[src/rtl/command_encoder_if.sv]
// Request handshake and SPI link signals of the command encoder.
interface command_encoder_if;
  logic       req_valid;
  logic       req_ready;
  logic       req_type;
  logic [2:0] req_color;
  logic [4:0] req_row;
  logic [4:0] req_col;
  logic [9:0] req_score;
  logic       sck;
  logic       mosi;
  logic       cs_n;
  logic       busy;
  logic       done;

  // Requester side: issues requests, observes the link.
  modport master (
    output req_valid, req_type, req_color, req_row, req_col, req_score,
    input  req_ready, sck, mosi, cs_n, busy, done
  );

  // Encoder side: accepts requests, drives the link.
  modport slave (
    input  req_valid, req_type, req_color, req_row, req_col, req_score,
    output req_ready, sck, mosi, cs_n, busy, done
  );
endinterface

[src/rtl/command_encoder.sv]
// SPI mode-0 master that packs colour-write / score-update requests into
// 3-byte packets {command, databyte1, databyte2} and shifts them out MSB first.
module command_encoder #(
  parameter int unsigned CLK_DIV        = 4,
  parameter logic [7:0]  COLOR_CMD_BASE = 8'h80,
  parameter logic [7:0]  SCORE_CMD      = 8'h40
) (
  input  logic             clk,
  input  logic             reset,
  command_encoder_if.slave bus
);

  localparam int unsigned   CntW    = (CLK_DIV > 1) ? $clog2(CLK_DIV) : 1;
  localparam logic [CntW-1:0] CntLast = CntW'(CLK_DIV - 1);

  typedef enum logic [2:0] {StIdle, StSetup, StShiftHi, StShiftLo, StGap} state_e;

  state_e          state_q, state_d;
  logic [CntW-1:0] cnt_q, cnt_d;
  logic [4:0]      bit_q, bit_d;
  logic [23:0]     sr_q, sr_d;
  logic            sck_q, sck_d;
  logic            mosi_q, mosi_d;
  logic            cs_n_q, cs_n_d;
  logic            busy_q, busy_d;
  logic            done_q, done_d;
  logic            req_ready_q, req_ready_d;

  logic [23:0]     packet;
  logic            accept;
  logic            cnt_last;
  logic            shifting;

  // Build the packet from the request fields; unused fields are ignored.
  always_comb begin
    if (bus.req_type) begin
      packet = {SCORE_CMD, 6'b0, bus.req_score[9:8], bus.req_score[7:0]};
    end else begin
      packet = {COLOR_CMD_BASE[7:3], bus.req_color, 3'b0, bus.req_row, 3'b0, bus.req_col};
    end
  end

  // Next-state logic: phase sequencing, half-period counting and shifting.
  always_comb begin
    state_d  = state_q;
    cnt_d    = cnt_q;
    bit_d    = bit_q;
    sr_d     = sr_q;
    accept   = bus.req_valid && req_ready_q;
    cnt_last = (cnt_q == CntLast);
    unique case (state_q)
      StIdle: begin
        if (accept) begin
          state_d = StSetup;
          cnt_d   = '0;
          bit_d   = 5'd23;
          sr_d    = packet;
        end
      end
      StSetup: begin
        if (cnt_last) begin
          state_d = StShiftHi;
          cnt_d   = '0;
        end else begin
          cnt_d = cnt_q + CntW'(1);
        end
      end
      StShiftHi: begin
        if (cnt_last) begin
          state_d = StShiftLo;
          cnt_d   = '0;
          // mosi advances on the falling edge, except after the final bit.
          if (bit_q != 5'd0) begin
            sr_d = {sr_q[22:0], 1'b0};
          end
        end else begin
          cnt_d = cnt_q + CntW'(1);
        end
      end
      StShiftLo: begin
        if (cnt_last) begin
          cnt_d = '0;
          if (bit_q == 5'd0) begin
            state_d = StGap;
          end else begin
            state_d = StShiftHi;
            bit_d   = bit_q - 5'd1;
          end
        end else begin
          cnt_d = cnt_q + CntW'(1);
        end
      end
      StGap: begin
        if (cnt_last) begin
          state_d = StIdle;
          cnt_d   = '0;
        end else begin
          cnt_d = cnt_q + CntW'(1);
        end
      end
      default: begin
        state_d = StIdle;
        cnt_d   = '0;
      end
    endcase
  end

  // Outputs are decoded from the next state and registered, so the link pins are glitch-free.
  always_comb begin
    shifting    = (state_d == StSetup) || (state_d == StShiftHi) || (state_d == StShiftLo);
    sck_d       = (state_d == StShiftHi);
    cs_n_d      = !shifting;
    mosi_d      = shifting && sr_d[23];
    busy_d      = (state_d != StIdle);
    done_d      = (state_d == StGap) && (cnt_d == CntLast);
    req_ready_d = (state_d == StIdle);
  end

  // State and output registers; reset drops any packet in flight immediately.
  always_ff @(posedge clk or negedge reset) begin
    if (!reset) begin
      state_q     <= StIdle;
      cnt_q       <= '0;
      bit_q       <= '0;
      sr_q        <= '0;
      sck_q       <= 1'b0;
      mosi_q      <= 1'b0;
      cs_n_q      <= 1'b1;
      busy_q      <= 1'b0;
      done_q      <= 1'b0;
      req_ready_q <= 1'b0;
    end else begin
      state_q     <= state_d;
      cnt_q       <= cnt_d;
      bit_q       <= bit_d;
      sr_q        <= sr_d;
      sck_q       <= sck_d;
      mosi_q      <= mosi_d;
      cs_n_q      <= cs_n_d;
      busy_q      <= busy_d;
      done_q      <= done_d;
      req_ready_q <= req_ready_d;
    end
  end

  assign bus.req_ready = req_ready_q;
  assign bus.sck       = sck_q;
  assign bus.mosi      = mosi_q;
  assign bus.cs_n      = cs_n_q;
  assign bus.busy      = busy_q;
  assign bus.done      = done_q;

endmodule

[src/flat_wrapper.sv]
// flat-port wrapper written by rule: the top's interface ports become plain ports
module command_encoder_flat 
#(
  parameter int unsigned CLK_DIV        = 4,
  parameter logic [7:0]  COLOR_CMD_BASE = 8'h80,
  parameter logic [7:0]  SCORE_CMD      = 8'h40
)
  (clk, reset, bus_req_valid, bus_req_type, bus_req_color, bus_req_row, bus_req_col, bus_req_score, bus_req_ready, bus_sck, bus_mosi, bus_cs_n, bus_busy, bus_done);
  command_encoder_if bus_i ();
  input  logic clk;
  input  logic reset;
  input wire logic [$bits(bus_i.req_valid)-1:0] bus_req_valid;
  input wire logic [$bits(bus_i.req_type)-1:0] bus_req_type;
  input wire logic [$bits(bus_i.req_color)-1:0] bus_req_color;
  input wire logic [$bits(bus_i.req_row)-1:0] bus_req_row;
  input wire logic [$bits(bus_i.req_col)-1:0] bus_req_col;
  input wire logic [$bits(bus_i.req_score)-1:0] bus_req_score;
  output wire logic [$bits(bus_i.req_ready)-1:0] bus_req_ready;
  output wire logic [$bits(bus_i.sck)-1:0] bus_sck;
  output wire logic [$bits(bus_i.mosi)-1:0] bus_mosi;
  output wire logic [$bits(bus_i.cs_n)-1:0] bus_cs_n;
  output wire logic [$bits(bus_i.busy)-1:0] bus_busy;
  output wire logic [$bits(bus_i.done)-1:0] bus_done;
  assign bus_i.req_valid = bus_req_valid;
  assign bus_i.req_type = bus_req_type;
  assign bus_i.req_color = bus_req_color;
  assign bus_i.req_row = bus_req_row;
  assign bus_i.req_col = bus_req_col;
  assign bus_i.req_score = bus_req_score;
  assign bus_req_ready = bus_i.req_ready;
  assign bus_sck = bus_i.sck;
  assign bus_mosi = bus_i.mosi;
  assign bus_cs_n = bus_i.cs_n;
  assign bus_busy = bus_i.busy;
  assign bus_done = bus_i.done;
  command_encoder #(.CLK_DIV(CLK_DIV), .COLOR_CMD_BASE(COLOR_CMD_BASE), .SCORE_CMD(SCORE_CMD)) u_core (.clk(clk), .reset(reset), .bus(bus_i));
endmodule
[config.mk]
export PLATFORM = asap7
export DESIGN_NAME = command_encoder_flat
export DESIGN_NICKNAME = d
export VERILOG_FILES = /design/src/rtl/command_encoder_if.sv /design/src/rtl/command_encoder.sv /design/src/flat_wrapper.sv
export SDC_FILE = /design/constraint.sdc
export NUM_CORES = 1
export LEC_CHECK = 0
export BUFFER_PORTS_ARGS = -buffer_cell BUFx2_ASAP7_75t_R
export CORE_UTILIZATION = 36
export CORNER = WC
export DETAILED_ROUTE_END_ITERATION = 10
export GPL_TIMING_DRIVEN = 0
export SYNTH_ARGS = -nofsm -noshare
export SYNTH_HDL_FRONTEND = slang
export SYNTH_SLANG_ARGS = --single-unit
[constraint.sdc]
# times in ps, capacitances in fF
create_clock -name clk -period 415 [get_ports clk]
set_clock_uncertainty 5 [all_clocks]
set_input_delay 83 -clock clk [delete_from_list [all_inputs] [get_ports clk]]
set_output_delay 83 -clock clk [all_outputs]
set_load 2 [all_outputs]
==> Flow_metrics.wiki, run 1 <==
{| class="wikitable"
! Metric !! Value
|-
| Run status || finished clean
|-
| Cells after DPL || around 330
|-
| Number of cells on the critical path || 6
|-
| Core ar. || about 81 um2
|-
| Number of filler cells placed in the layout || 422
|-
| Post-Layout Inst Area || between 30 and 40 um2
|-
| Warnings from Yosys || 1
|-
| Critical Path Start Type || flop
|-
| Top flip-flop cell by instance count after synthesis || DFFASRHQNx1_ASAP7_75t_R
|-
| Switching power of the nets || ~130 uW
|-
| Overall die area || approximately 120 um2
|-
| Clock slew at the register clock pins of the worst setup and hold paths || 63 ps
|-
| Clock group share of total power || 0.138
|-
| Critical-path cell list || AND5x2 > OR4x1 > BUFx6f > AND2x4 > BUFx6f > AO222x2
|-
| Pwr/cell area || 9770 nW/um2
|-
| Slew at the pin closest to its max-slew limit || between 200 and 300 ps
|-
| Post-route antenna net violation count || 0
|-
| Placed standard-cell area || 35.8 um2
|-
| Top area cells in the synthesized netlist || DFFASRHQNx1_ASAP7_75t_R (51%), INVx1_ASAP7_75t_R (6.1%), AND2x2_ASAP7_75t_R (5.3%)
|-
| Mapped Area || around 30 um2
|-
| Die width || roughly 11 um
|-
| Data required time at the worst endpoint || around 490 ps
|-
| Vias in the first global route || approximately 2000
|-
| Maximum net fanout on the critical path || 10
|-
| Final GP Congestion || about 0.5
|-
| FF+latch count, synth || 40
|-
| Critical path capture point type || flop
|-
| Cell with the most instances after synthesis || INVx1_ASAP7_75t_R
|-
| Most common library cells after synthesis || INVx1_ASAP7_75t_R (42), DFFASRHQNx1_ASAP7_75t_R (40), AND2x2_ASAP7_75t_R (18)
|-
| Remaining routing DRC violations || 0
|-
| Largest net degree at the start of global routing || 41
|-
| CP Class || flop to flop
|-
| Global route overflow || 0
|-
| Hold Crit Depth || 2
|-
| Detailed-router iteration count before antenna repair || 3
|-
| Vias || around 2000
|-
| Cell internal pwr || between 200 and 250 uW
|-
| Placement Rows || 33
|-
| Final routed wirelength across all metal layers || about 550 um
|-
| Number of buffers inserted by port buffering || 31
|-
| Logic pwr share || 0.464
|-
| Hold-fix buffers at CTS || 0
|-
| Total global routing track utilization || 0.0562
|-
| DP Wirelength || 398 um
|-
| Crit-path leading delay family || simple AND/OR/NAND/NOR gates
|-
| Share of layout cells above drive strength 1 || 0.371
|-
| Initial core utilization || 0.370
|-
| RSZ-0062 raised after global routing || yes
|-
| Leakage power of the design || approximately 0.36 uW
|-
| Total clock buffers created by CTS || 5
|-
| Min Tclk post-route || slightly above 400 ps
|-
| Number of pins exceeding their max-slew limit in the final report || 0
|-
| Share of the core filled with cells in the final layout || 0.463
|-
| Share of Yosys cell area claimed by the top area cell type || 0.507
|-
| Clock tree from TritonCTS || done
|-
| Post-synth top area cell || DFFASRHQNx1_ASAP7_75t_R
|-
| Height of the die || about 11 um
|-
| Peak supply drop || 2.39 mV
|-
| Number of vias per cell after detailed routing || 5.87
|-
| Root buf cell || BUFx2_ASAP7_75t_R
|-
| First DRT Iteration DRCs || 38
|-
| Level count of the clock H-tree || 2
|-
| Number of clock sinks || 40
|-
| Max stage delay on crit path || between 100 and 150 ps
|-
| Number of buffers between clock root and the deepest sink || 2
|-
| Crit-path most repeated cell || BUFx6f_ASAP7_75t_R
|-
| Depth of the worst register-to-register path || 6
|-
| Count of placed standard cells in the final layout, fillers left out || ~350
|-
| Register-to-Register Setup Slack || between 4 and 5 ps
|-
| Ports placed on the boundary || 33
|-
| Clk Latency, worst-skew pair || a little over 80 ps
|-
| Area added between synthesis and finish || 25.0%
|-
| Number of library cell types mapped by synthesis || 34
|-
| Post-DR wirelength/cell || 1.57 um
|-
| Relative contribution of sequential cells to total power || 0.397
|-
| Post-layout nets || between 300 and 400
|-
| Share of flip-flops with an asynchronous set or reset || 1.00
|-
| Post-synthesis instance total || between 150 and 200
|-
| Master of the slowest instance on the critical path || DFFASRHQNx1_ASAP7_75t_R
|-
| Final period utilization || 0.990
|-
| Total Power Consumption || about 370 uW
|-
| Buf/Inv on CP || 2
|-
| Switching portion of total power || 0.363
|-
| Kind of path behind the tightest hold check || primary input to flop
|-
| Count of final setup violators || 0
|-
| Wire length of the first global-routing pass || 897 um
|-
| Mean instance size in the synthesized netlist || ~0.15 um2
|-
| N_diodes || 0
|-
| # Max-Cap Violations || 0
|-
| Worst max-slew margin expressed relative to the limit || 0.161
|-
| Worst slack on hold paths || 24.6 ps
|-
| Number of failing hold endpoints at the final stage || 0
|-
| Data arrival at the endpoint of the critical path || about 490 ps
|-
| Sequential element share of the synthesized area || 0.507
|-
| Highest achievable clock rate || around 2400 MHz
|}
## metrics by stage
step | setup WS (ps) | TNS (ps)
3_5_place_dp | -25.8 | -146
4_1_cts | 1.59 | 0
6_report | 4.08 | 0
2_1_floorplan | -5.91 | -17.3
5_1_grt | -2.66 | -4.69
3_3_place_gp | -23.9 | -114
## final cells by class
cell class / count / area, um2 / area share
buffer: 11 / 1.20 / 0.0320
clock buffer: 6 / 0.569 / 0.0152
clock inverter: 2 / 0.160 / 0.00429
inverter: 42 / 1.84 / 0.0491
multi-input combinational: 102 / 11.9 / 0.318
sequential: 40 / 15.2 / 0.405
tap: 66 / 1.92 / 0.0515
tie: 40 / 1.75 / 0.0468
timing repair buffer: 40 / 2.92 / 0.0780
## kinds of logic (layout without fill, tap and decap cells)
group,after synthesis,count (layout),share of synthesized area
flip-flops,40,40,0.507
AND/OR/NAND/NOR,50,50,0.165
AO/OA/AOI/OAI,50,50,0.217
other,1,40,0.00146
buffers and inverters,53,101,0.0984
XOR/XNOR,2,2,0.0107
## power groups by stage
stage	logic, uW	registers, uW	clock network (uW)
6_report	170	145	50.6
5_1_grt	179	148	54.8
4_1_cts	168	145	52.0
3_5_place_dp	152	155	0
3_3_place_gp	151	154	0
2_1_floorplan	130	151	0
## worst paths after layout
check                                                 start                           to
worst max register to register  u_core.bit_q[0]$_DFFE_PN0P_  u_core.sr_q[18]$_DFFE_PN0P_
worst min register to register  u_core.sr_q[13]$_DFFE_PN0P_  u_core.sr_q[14]$_DFFE_PN0P_
worst min-delay path                       bus_req_score[6]   u_core.sr_q[6]$_DFFE_PN0P_
worst max-delay path            u_core.bit_q[0]$_DFFE_PN0P_  u_core.sr_q[18]$_DFFE_PN0P_
max in group asynchronous                             reset    u_core.bus.cs_n$_DFF_PN1_
min in group asynchronous                             reset  u_core.sr_q[11]$_DFFE_PN0P_
## state kept, by name, summed over array words and instances (netlist names)
signal / flops
u_core.bus.mosi: 1
u_core.bus.busy: 1
u_core.sr_q: 24
u_core.bit_q: 5
u_core.cnt_q: 2
u_core.bus.req_ready: 1
u_core.bus.done: 1
u_core.state_q: 3
u_core.bus.cs_n: 1
u_core.bus.sck: 1
## cells in the final DEF, fill, tap and decap left out, types with 5 or more instances in the layout
cell type                synthesis  routed
AO222x2_ASAP7_75t_R              9       9
NAND2x1_ASAP7_75t_R              8       6
AO21x1_ASAP7_75t_R              12      12
AND2x2_ASAP7_75t_R              18      18
OAI22x1_ASAP7_75t_R              7       7
DFFASRHQNx1_ASAP7_75t_R         40      40
AO221x1_ASAP7_75t_R              8       8
INVx1_ASAP7_75t_R               42      42
OA21x2_ASAP7_75t_R               5       5
BUFx2_ASAP7_75t_R                4      47
AND3x1_ASAP7_75t_R               5       5
TIEHIx1_ASAP7_75t_R              1      40
## per-layer routing
metal  wire [um]  GRT usage
M7             0          0
M3           261      0.110
M5            16     0.0146
M2           228      0.130
M4            40     0.0196
M6             0          0
## what timing repair did
item	CTS	global route
pin swaps	1	1
cloned	0	0
setup endpoints to repair	20	17
resized for setup	0	5
setup buffers	9	0
Power figures use the tool's default switching activity.
==> run 2, diff against run 1 <==
==> constraint.sdc (replaced) <==
# times in ps, capacitances in fF
create_clock -name clk -period 415 [get_ports clk]
set_clock_uncertainty 5 [all_clocks]
set_input_delay 62.25 -clock clk [delete_from_list [all_inputs] [get_ports clk]]
set_output_delay 62.25 -clock clk [all_outputs]
set_load 2 [all_outputs]
==> run 2 against run 1 <==
Net effect:
- clock-buffer cell count is the same
- largest cell class unchanged
- sequential power about the same
- worst setup slack gained 1.0 ps
- critical endpoint unchanged
- non-clock buffer count grew 9
==> Flow_metrics.wiki, run 2 (synthesis gave the netlist of run 1 again) <==
{| class="wikitable"
! Metric !! Value
|-
| Top Registers || u_core.sr_q: 24 flops, u_core.bit_q: 5 flops, u_core.state_q: 3 flops (unchanged)
|-
| Post-Layout Inst Area || 38.1 um2 (was 37.4 um2)
|-
| Root buf cell || BUFx2_ASAP7_75t_R (unchanged)
|-
| Run status || finished clean (unchanged)
|-
| N_diodes || 0 (unchanged)
|-
| Kind of path behind the tightest hold check || primary input to async pin (was primary input to flop)
|-
| Final routed wirelength across all metal layers || 553 um (was 547 um)
|-
| RSZ-0062 raised after global routing || yes (unchanged)
|-
| Buf/Inv on CP || 2 (unchanged)
|-
| Area occupied by multi-input gates || 11.9 um2 (unchanged)
|-
| Leakage power of the design || 0.372 uW (was 0.364 uW)
|-
| Area added between synthesis and finish || 27.2% (was 25.0%)
|-
| Data required time at the worst endpoint || 491 ps (about the same)
|-
| Clock tree from TritonCTS || done (unchanged)
|-
| Total global routing track utilization || 0.0562 (unchanged)
|-
| Critical path capture point type || flop (unchanged)
|-
| Highest achievable clock rate || 2440 MHz (was 2430 MHz)
|-
| Number of buffers inserted by port buffering || 31 (unchanged)
|-
| Final GP Congestion || 0.505 (unchanged)
|-
| Wire length of the first global-routing pass || 897 um (unchanged)
|-
| Placement Rows || 33 (unchanged)
|-
| Maximum net fanout on the critical path || 10 (unchanged)
|-
| # Max-Cap Violations || 0 (unchanged)
|-
| Overall die area || 124 um2 (unchanged)
|-
| DP Wirelength || 398 um (unchanged)
|-
| Most common cell after layout, fill and taps aside || BUFx2_ASAP7_75t_R (unchanged)
|-
| Switching portion of total power || 0.363 (about the same)
|-
| Post-DR wirelength/cell || 1.54 um (was 1.57 um)
|-
| Number of failing hold endpoints at the final stage || 0 (unchanged)
|-
| Depth of the worst register-to-register path || 6 (unchanged)
|-
| Start of the worst register-to-register path || u_core.bit_q[0]$_DFFE_PN0P_ (unchanged)
|-
| Vias || 2119 (was 2048)
|-
| Number of vias per cell after detailed routing || 5.92 (was 5.87)
|-
| Peak supply drop || 2.40 mV (was 2.39 mV)
|-
| Core ar. || 80.8 um2 (unchanged)
|-
| Number of buffers between clock root and the deepest sink || 2 (unchanged)
|-
| Register with the most flip-flops || u_core.sr_q (unchanged)
|-
| Flip-flop count of the largest register, all copies and words added || 24 (unchanged)
|-
| Total length of routed M4 wires || 43 um (was 40 um)
|-
| Total clock buffers created by CTS || 5 (unchanged)
|-
| Final period utilization || 0.988 (was 0.990)
|-
| Vias in the first global route || 1975 (unchanged)
|-
| CP Class || flop to flop (unchanged)
|-
| Height of the die || 11.1 um (unchanged)
|-
| Slew at the pin closest to its max-slew limit || 274 ps (was 268 ps)
|-
| Clock slew at the register clock pins of the worst setup and hold paths || 62 ps (was 63 ps)
|-
| Logic pwr share || 0.466 (was 0.464)
|-
| Largest net degree at the start of global routing || 41 (unchanged)
|-
| Crit-path most repeated cell || BUFx6f_ASAP7_75t_R (unchanged)
|-
| Clk Latency, worst-skew pair || 83 ps (about the same)
|-
| First DRT Iteration DRCs || 33 (was 38)
|-
| Crit-path leading delay family || simple AND/OR/NAND/NOR gates (unchanged)
|-
| Detailed-router iteration count before antenna repair || 4 (was 3)
|-
| Leading cell types in the layout, fill and taps excluded || BUFx2_ASAP7_75t_R (56), INVx1_ASAP7_75t_R (42), DFFASRHQNx1_ASAP7_75t_R (40), TIEHIx1_ASAP7_75t_R (40), AND2x2_ASAP7_75t_R (18) (was BUFx2_ASAP7_75t_R (47), INVx1_ASAP7_75t_R (42), DFFASRHQNx1_ASAP7_75t_R (40), TIEHIx1_ASAP7_75t_R (40), AND2x2_ASAP7_75t_R (18))
|-
| Number of pins exceeding their max-slew limit in the final report || 0 (unchanged)
|-
| Share of layout cells above drive strength 1 || 0.390 (was 0.371)
|-
| Master of the slowest instance on the critical path || DFFASRHQNx1_ASAP7_75t_R (unchanged)
|-
| Cell internal pwr || 233 uW (was 232 uW)
|-
| Clock group share of total power || 0.138 (about the same)
|-
| Register-to-Register Setup Slack || 5 ps (was 4 ps)
|-
| Pwr/cell area || 9630 nW/um2 (was 9770 nW/um2)
|-
| Post-layout nets || 318 (was 309)
|-
| Worst max-slew margin expressed relative to the limit || 0.145 (was 0.161)
|-
| Relative contribution of sequential cells to total power || 0.396 (was 0.397)
|-
| Post-route antenna net violation count || 0 (unchanged)
|-
| Sequential cell area || 15.2 um2 (unchanged)
|-
| Critical-path cell list || AND5x2 > OR4x1 > BUFx6f > AND2x4 > BUFx6f > AO222x2 (unchanged)
|-
| Level count of the clock H-tree || 2 (unchanged)
|-
| Global route overflow || 0 (unchanged)
|-
| Routed wl M3 || 266 um (was 261 um)
|-
| Ports placed on the boundary || 33 (unchanged)
|-
| Data arrival at the endpoint of the critical path || 486 ps (was 487 ps)
|-
| Max stage delay on crit path || 108 ps (about the same)
|-
| Critical Path Start Type || flop (unchanged)
|-
| Share of the core filled with cells in the final layout || 0.471 (was 0.463)
|-
| Initial core utilization || 0.370 (unchanged)
|-
| Min Tclk post-route || 410 ps (was 411 ps)
|-
| Die width || 11.1 um (unchanged)
|-
| Placed standard-cell area || 35.8 um2 (unchanged)
|-
| Remaining routing DRC violations || 0 (unchanged)
|-
| Post-route M2 wirelength || 226 um (was 228 um)
|-
| Number of filler cells placed in the layout || 415 (was 422)
|-
| Switching power of the nets || 133 uW (about the same)
|-
| Count of final setup violators || 0 (unchanged)
|-
| Terminus of the critical flop-to-flop path || u_core.sr_q[18]$_DFFE_PN0P_ (unchanged)
|-
| Number of clock sinks || 40 (unchanged)
|}
run 2: layout make-up:
| class | count | area share |
|---|---|---|
| Multi-Input combinational cell | 102 | 0.312 |
| Clock buffer | 6 | 0.0149 |
| Timing Repair Buffer | 49 | 0.0939 |
| Tie cell | 40 | 0.0460 |
| Clock inverter | 2 | 0.00421 |
| Inverter | 42 | 0.0483 |
| Tap cell | 66 | 0.0506 |
| Sequential cell | 40 | 0.398 |
| Buffer | 11 | 0.0314 |
run 2: routing by layer:
layer	GRT usage	up-vias	part of all wire
M7	0	-	0
M6	0	0	0
M5	0.0146	0	0.027
M4	0.0196	26	0.078
M3	0.110	95	0.48
M2	0.130	1182	0.41
M1	-	816	-
run 2: worst max path at each step:
stage	start	endpoint	slack, ps	cells after the start
after floorplan	u_core.bit_q[1]$_DFFE_PN0P_	u_core.bit_q[1]$_DFFE_PN0P_	-6	6
after global placement	u_core.bit_q[1]$_DFFE_PN0P_	u_core.sr_q[18]$_DFFE_PN0P_	-24	6
after detailed placement	u_core.bit_q[1]$_DFFE_PN0P_	u_core.sr_q[18]$_DFFE_PN0P_	-26	6
after CTS	u_core.state_q[2]$_DFF_PN0_	u_core.sr_q[18]$_DFFE_PN0P_	2	7
after global routing	u_core.cnt_q[1]$_DFF_PN0_	u_core.bit_q[1]$_DFFE_PN0P_	-3	6
final	u_core.bit_q[0]$_DFFE_PN0P_	u_core.sr_q[18]$_DFFE_PN0P_	5	6
run 2: power by group through the flow:
stage	clock [uW]	combinational, uW	sequential (uW)
after floorplan	0	130	151
after global placement	0	151	154
after detailed placement	0	152	155
after CTS	52.0	168	145
after global routing	54.8	180	148
final	50.4	171	145
run 2: timing repair:
action	4_1_cts	5_1_grt
pin swaps	1	1
gates resized for setup	0	5
setup buffers	9	0
endpoints found under the setup margin	20	17
hold endpoints to repair	0	9
hold buffers	0	9
run 2: metrics by stage:
stage / setup slack (ps) / total power, uW / hold slack [ps] / setup TNS [ps] / instances
6_report: 5.11 / 366 / 16.5 / 0 / 358
5_1_grt: -2.66 / 382 / 17.0 / -4.69 / 358
4_1_cts: 1.59 / 366 / 0.776 / 0 / 349
2_1_floorplan: -5.91 / 281 / 14.4 / -17.3 / 235
3_3_place_gp: -23.9 / 305 / 78.1 / -114 / 332
3_5_place_dp: -25.8 / 306 / 79.3 / -146 / 332
==> run 3, diff against run 2 <==
Settings changed: CTS_BUF_LIST from default to BUFx4_ASAP7_75t_R BUFx8_ASAP7_75t_R, CTS_CLUSTER_DIAMETER from default to 50.
==> run 3 against run 2 <==
Net effect:
- power down 0.71%
- design area shrank 1.5%
- clock power is 1% lower
- via count decreased by 1.7%
- combinational power barely moved
- sequential cell count is the same
- worst setup slack better by 1.3 ps
- die area unchanged
- fmax increased by 0.32%
- sequential share of layout area increased by 0.59 points
- global-route usage barely moved
- clock-buffer cell count shrank 1
- largest power group unchanged
- highest routed layer unchanged
==> Flow_metrics.wiki, run 3 (synthesis gave the netlist of run 1 again) <==
{| class="wikitable"
! Metric !! Value
|-
| RSZ-0062 raised after global routing || yes (unchanged)
|-
| Clock group share of total power || 0.137 (was 0.138)
|-
| Number of pins exceeding their max-slew limit in the final report || 0 (unchanged)
|-
| Initial core utilization || 0.370 (unchanged)
|-
| First DRT Iteration DRCs || 42 (was 33)
|-
| Register with the most flip-flops || u_core.sr_q (unchanged)
|-
| Critical path capture point type || flop (unchanged)
|-
| Min Tclk post-route || 409 ps (was 410 ps)
|-
| Number of clock sinks || 40 (unchanged)
|-
| # Max-Cap Violations || 0 (unchanged)
|-
| DP Wirelength || 398 um (unchanged)
|-
| Die width || 11.1 um (unchanged)
|-
| Root buf cell || BUFx4_ASAP7_75t_R (was BUFx2_ASAP7_75t_R)
|-
| Worst max-slew margin expressed relative to the limit || 0.154 (was 0.145)
|-
| Flip-flop count of the largest register, all copies and words added || 24 (unchanged)
|-
| Post-DR wirelength/cell || 1.55 um (was 1.54 um)
|-
| Most common cell after layout, fill and taps aside || BUFx2_ASAP7_75t_R (unchanged)
|-
| Post-route antenna net violation count || 0 (unchanged)
|-
| Highest achievable clock rate || 2450 MHz (was 2440 MHz)
|-
| Total global routing track utilization || 0.0561 (was 0.0562)
|-
| Clock slew at the register clock pins of the worst setup and hold paths || 38 ps (was 62 ps)
|-
| Number of buffers between clock root and the deepest sink || 2 (unchanged)
|-
| N_diodes || 0 (unchanged)
|-
| Final routed wirelength across all metal layers || 547 um (was 553 um)
|-
| Number of failing hold endpoints at the final stage || 0 (unchanged)
|-
| DP Worst Slack || -25.8 ps (unchanged)
|-
| Data arrival at the endpoint of the critical path || 480 ps (was 486 ps)
|-
| Area added between synthesis and finish || 25.3% (was 27.2%)
|-
| Switching power of the nets || 132 uW (was 133 uW)
|-
| Data required time at the worst endpoint || 487 ps (was 491 ps)
|-
| Global route overflow || 0 (unchanged)
|-
| Run status || finished clean (unchanged)
|-
| Clock tree from TritonCTS || done (unchanged)
|-
| Core ar. || 80.8 um2 (unchanged)
|-
| Vias || 2084 (was 2119)
|-
| Final GP Congestion || 0.505 (unchanged)
|-
| Detailed-router iteration count before antenna repair || 4 (unchanged)
|-
| Ports placed on the boundary || 33 (unchanged)
|-
| Final period utilization || 0.985 (was 0.988)
|-
| Crit path setup slack, layout || 6.41 ps (was 5.11 ps)
|-
| Switching portion of total power || 0.362 (was 0.363)
|-
| Top Registers || u_core.sr_q: 24 flops, u_core.bit_q: 5 flops, u_core.state_q: 3 flops (unchanged)
|-
| Logic pwr share || 0.463 (was 0.466)
|-
| Leading cell types in the layout, fill and taps excluded || BUFx2_ASAP7_75t_R (47), INVx1_ASAP7_75t_R (42), DFFASRHQNx1_ASAP7_75t_R (40), TIEHIx1_ASAP7_75t_R (40), AND2x2_ASAP7_75t_R (18) (was BUFx2_ASAP7_75t_R (56), INVx1_ASAP7_75t_R (42), DFFASRHQNx1_ASAP7_75t_R (40), TIEHIx1_ASAP7_75t_R (40), AND2x2_ASAP7_75t_R (18))
|-
| Level count of the clock H-tree || 2 (unchanged)
|-
| Count of final setup violators || 0 (unchanged)
|-
| Post-Layout Inst Area || 37.5 um2 (was 38.1 um2)
|-
| Slew at the pin closest to its max-slew limit || 271 ps (was 274 ps)
|-
| Post-layout nets || 312 (was 318)
|-
| Number of buffers inserted by port buffering || 31 (unchanged)
|-
| Kind of path behind the tightest hold check || primary input to flop (was primary input to async pin)
|-
| Clk Latency, worst-skew pair || 82 ps (was 83 ps)
|-
| Total clock buffers created by CTS || 5 (unchanged)
|-
| Pwr/cell area || 9700 nW/um2 (was 9630 nW/um2)
|-
| Placed standard-cell area || 35.8 um2 (unchanged)
|-
| CP Class || flop to flop (unchanged)
|-
| Remaining routing DRC violations || 0 (unchanged)
|-
| Wire length of the first global-routing pass || 895 um (was 897 um)
|-
| Hold-fix buffers at CTS || 0 (unchanged)
|-
| Height of the die || 11.1 um (unchanged)
|-
| Relative contribution of sequential cells to total power || 0.400 (was 0.396)
|-
| Share of the core filled with cells in the final layout || 0.464 (was 0.471)
|-
| Maximum net fanout on the critical path || 10 (unchanged)
|-
| Placement Rows || 33 (unchanged)
|-
| Cell internal pwr || 232 uW (was 233 uW)
|-
| Peak supply drop || 2.52 mV (was 2.40 mV)
|-
| Critical Path Start Type || flop (unchanged)
|-
| Leakage power of the design || 0.364 uW (was 0.372 uW)
|-
| Vias in the first global route || 1970 (was 1975)
|-
| Share of layout cells above drive strength 1 || 0.374 (was 0.390)
|-
| Largest net degree at the start of global routing || 41 (unchanged)
|-
| Number of filler cells placed in the layout || 425 (was 415)
|-
| Number of vias per cell after detailed routing || 5.92 (about the same)
|-
| Overall die area || 124 um2 (unchanged)
|}
[run 3: through the flow]
| step | power [uW] | cells | setup TNS, ps | hold slack (ps) |
|---|---|---|---|---|
| floorplan | 281 | 235 | -17.3 | 14.4 |
| global placement | 305 | 332 | -114 | 78.1 |
| detailed placement | 306 | 332 | -146 | 79.3 |
| CTS | 366 | 349 | 0 | 10.2 |
| global route | 380 | 352 | -0.524 | 7.04 |
| finish | 364 | 352 | 0 | 11.7 |
[run 3: power by group through the flow]
stage	Combinational (uW)	Clock (uW)	Sequential [uW]
finish	168	49.9	146
global route	177	54.5	148
CTS	168	51.7	146
detailed placement	152	0	155
global placement	151	0	154
floorplan	130	0	151
[run 3: critical path, stage by stage (launching register included)]
cell                     delay [ps]
DFFASRHQNx1_ASAP7_75t_R         101
AND5x2_ASAP7_75t_R               60
OR4x1_ASAP7_75t_R                62
BUFx6f_ASAP7_75t_R               39
AND2x4_ASAP7_75t_R               39
BUFx6f_ASAP7_75t_R               34
AO222x2_ASAP7_75t_R              61
[run 3: path summary, 6_finish.rpt]
check	slack, ps	cells past startpoint	end	start
max	6	6	u_core.sr_q[18]$_DFFE_PN0P_	u_core.bit_q[0]$_DFFE_PN0P_
min reg2reg	75	1	u_core.sr_q[14]$_DFFE_PN0P_	u_core.sr_q[13]$_DFFE_PN0P_
min	12	2	u_core.sr_q[6]$_DFFE_PN0P_	bus_req_score[6]
min in group asynchronous	24	1	u_core.sr_q[11]$_DFFE_PN0P_	reset
max in group asynchronous	258	1	u_core.bus.cs_n$_DFF_PN1_	reset
max reg2reg	6	6	u_core.sr_q[18]$_DFFE_PN0P_	u_core.bit_q[0]$_DFFE_PN0P_
[run 3: metal layers]
metal	share of wire	wire length, um	track usage
M2	0.41	226	0.129
M3	0.48	261	0.110
M4	0.079	43	0.0196
M5	0.029	16	0.0146
M6	0	0	0
M7	0	0	0
[run 3: cell type report]
cell class	count	area, um2	share of cell area
clock buffer	5	0.510	0.0136
sequential	40	15.2	0.404
tap	66	1.92	0.0513
clock inverter	3	0.219	0.00583
inverter	42	1.84	0.0490
timing repair buffer	43	3.13	0.0836
buffer	11	1.14	0.0303
tie	40	1.75	0.0467
multi-input combinational	102	11.8	0.315
[run 3: timing repair]
item / 4_1_cts / 5_1_grt
pin swaps: 1 / 1
hold endpoints to repair: 0 / 0
setup buffers: 9 / 3
gates resized for setup: 0 / 2
setup endpoints to repair: 15 / 14
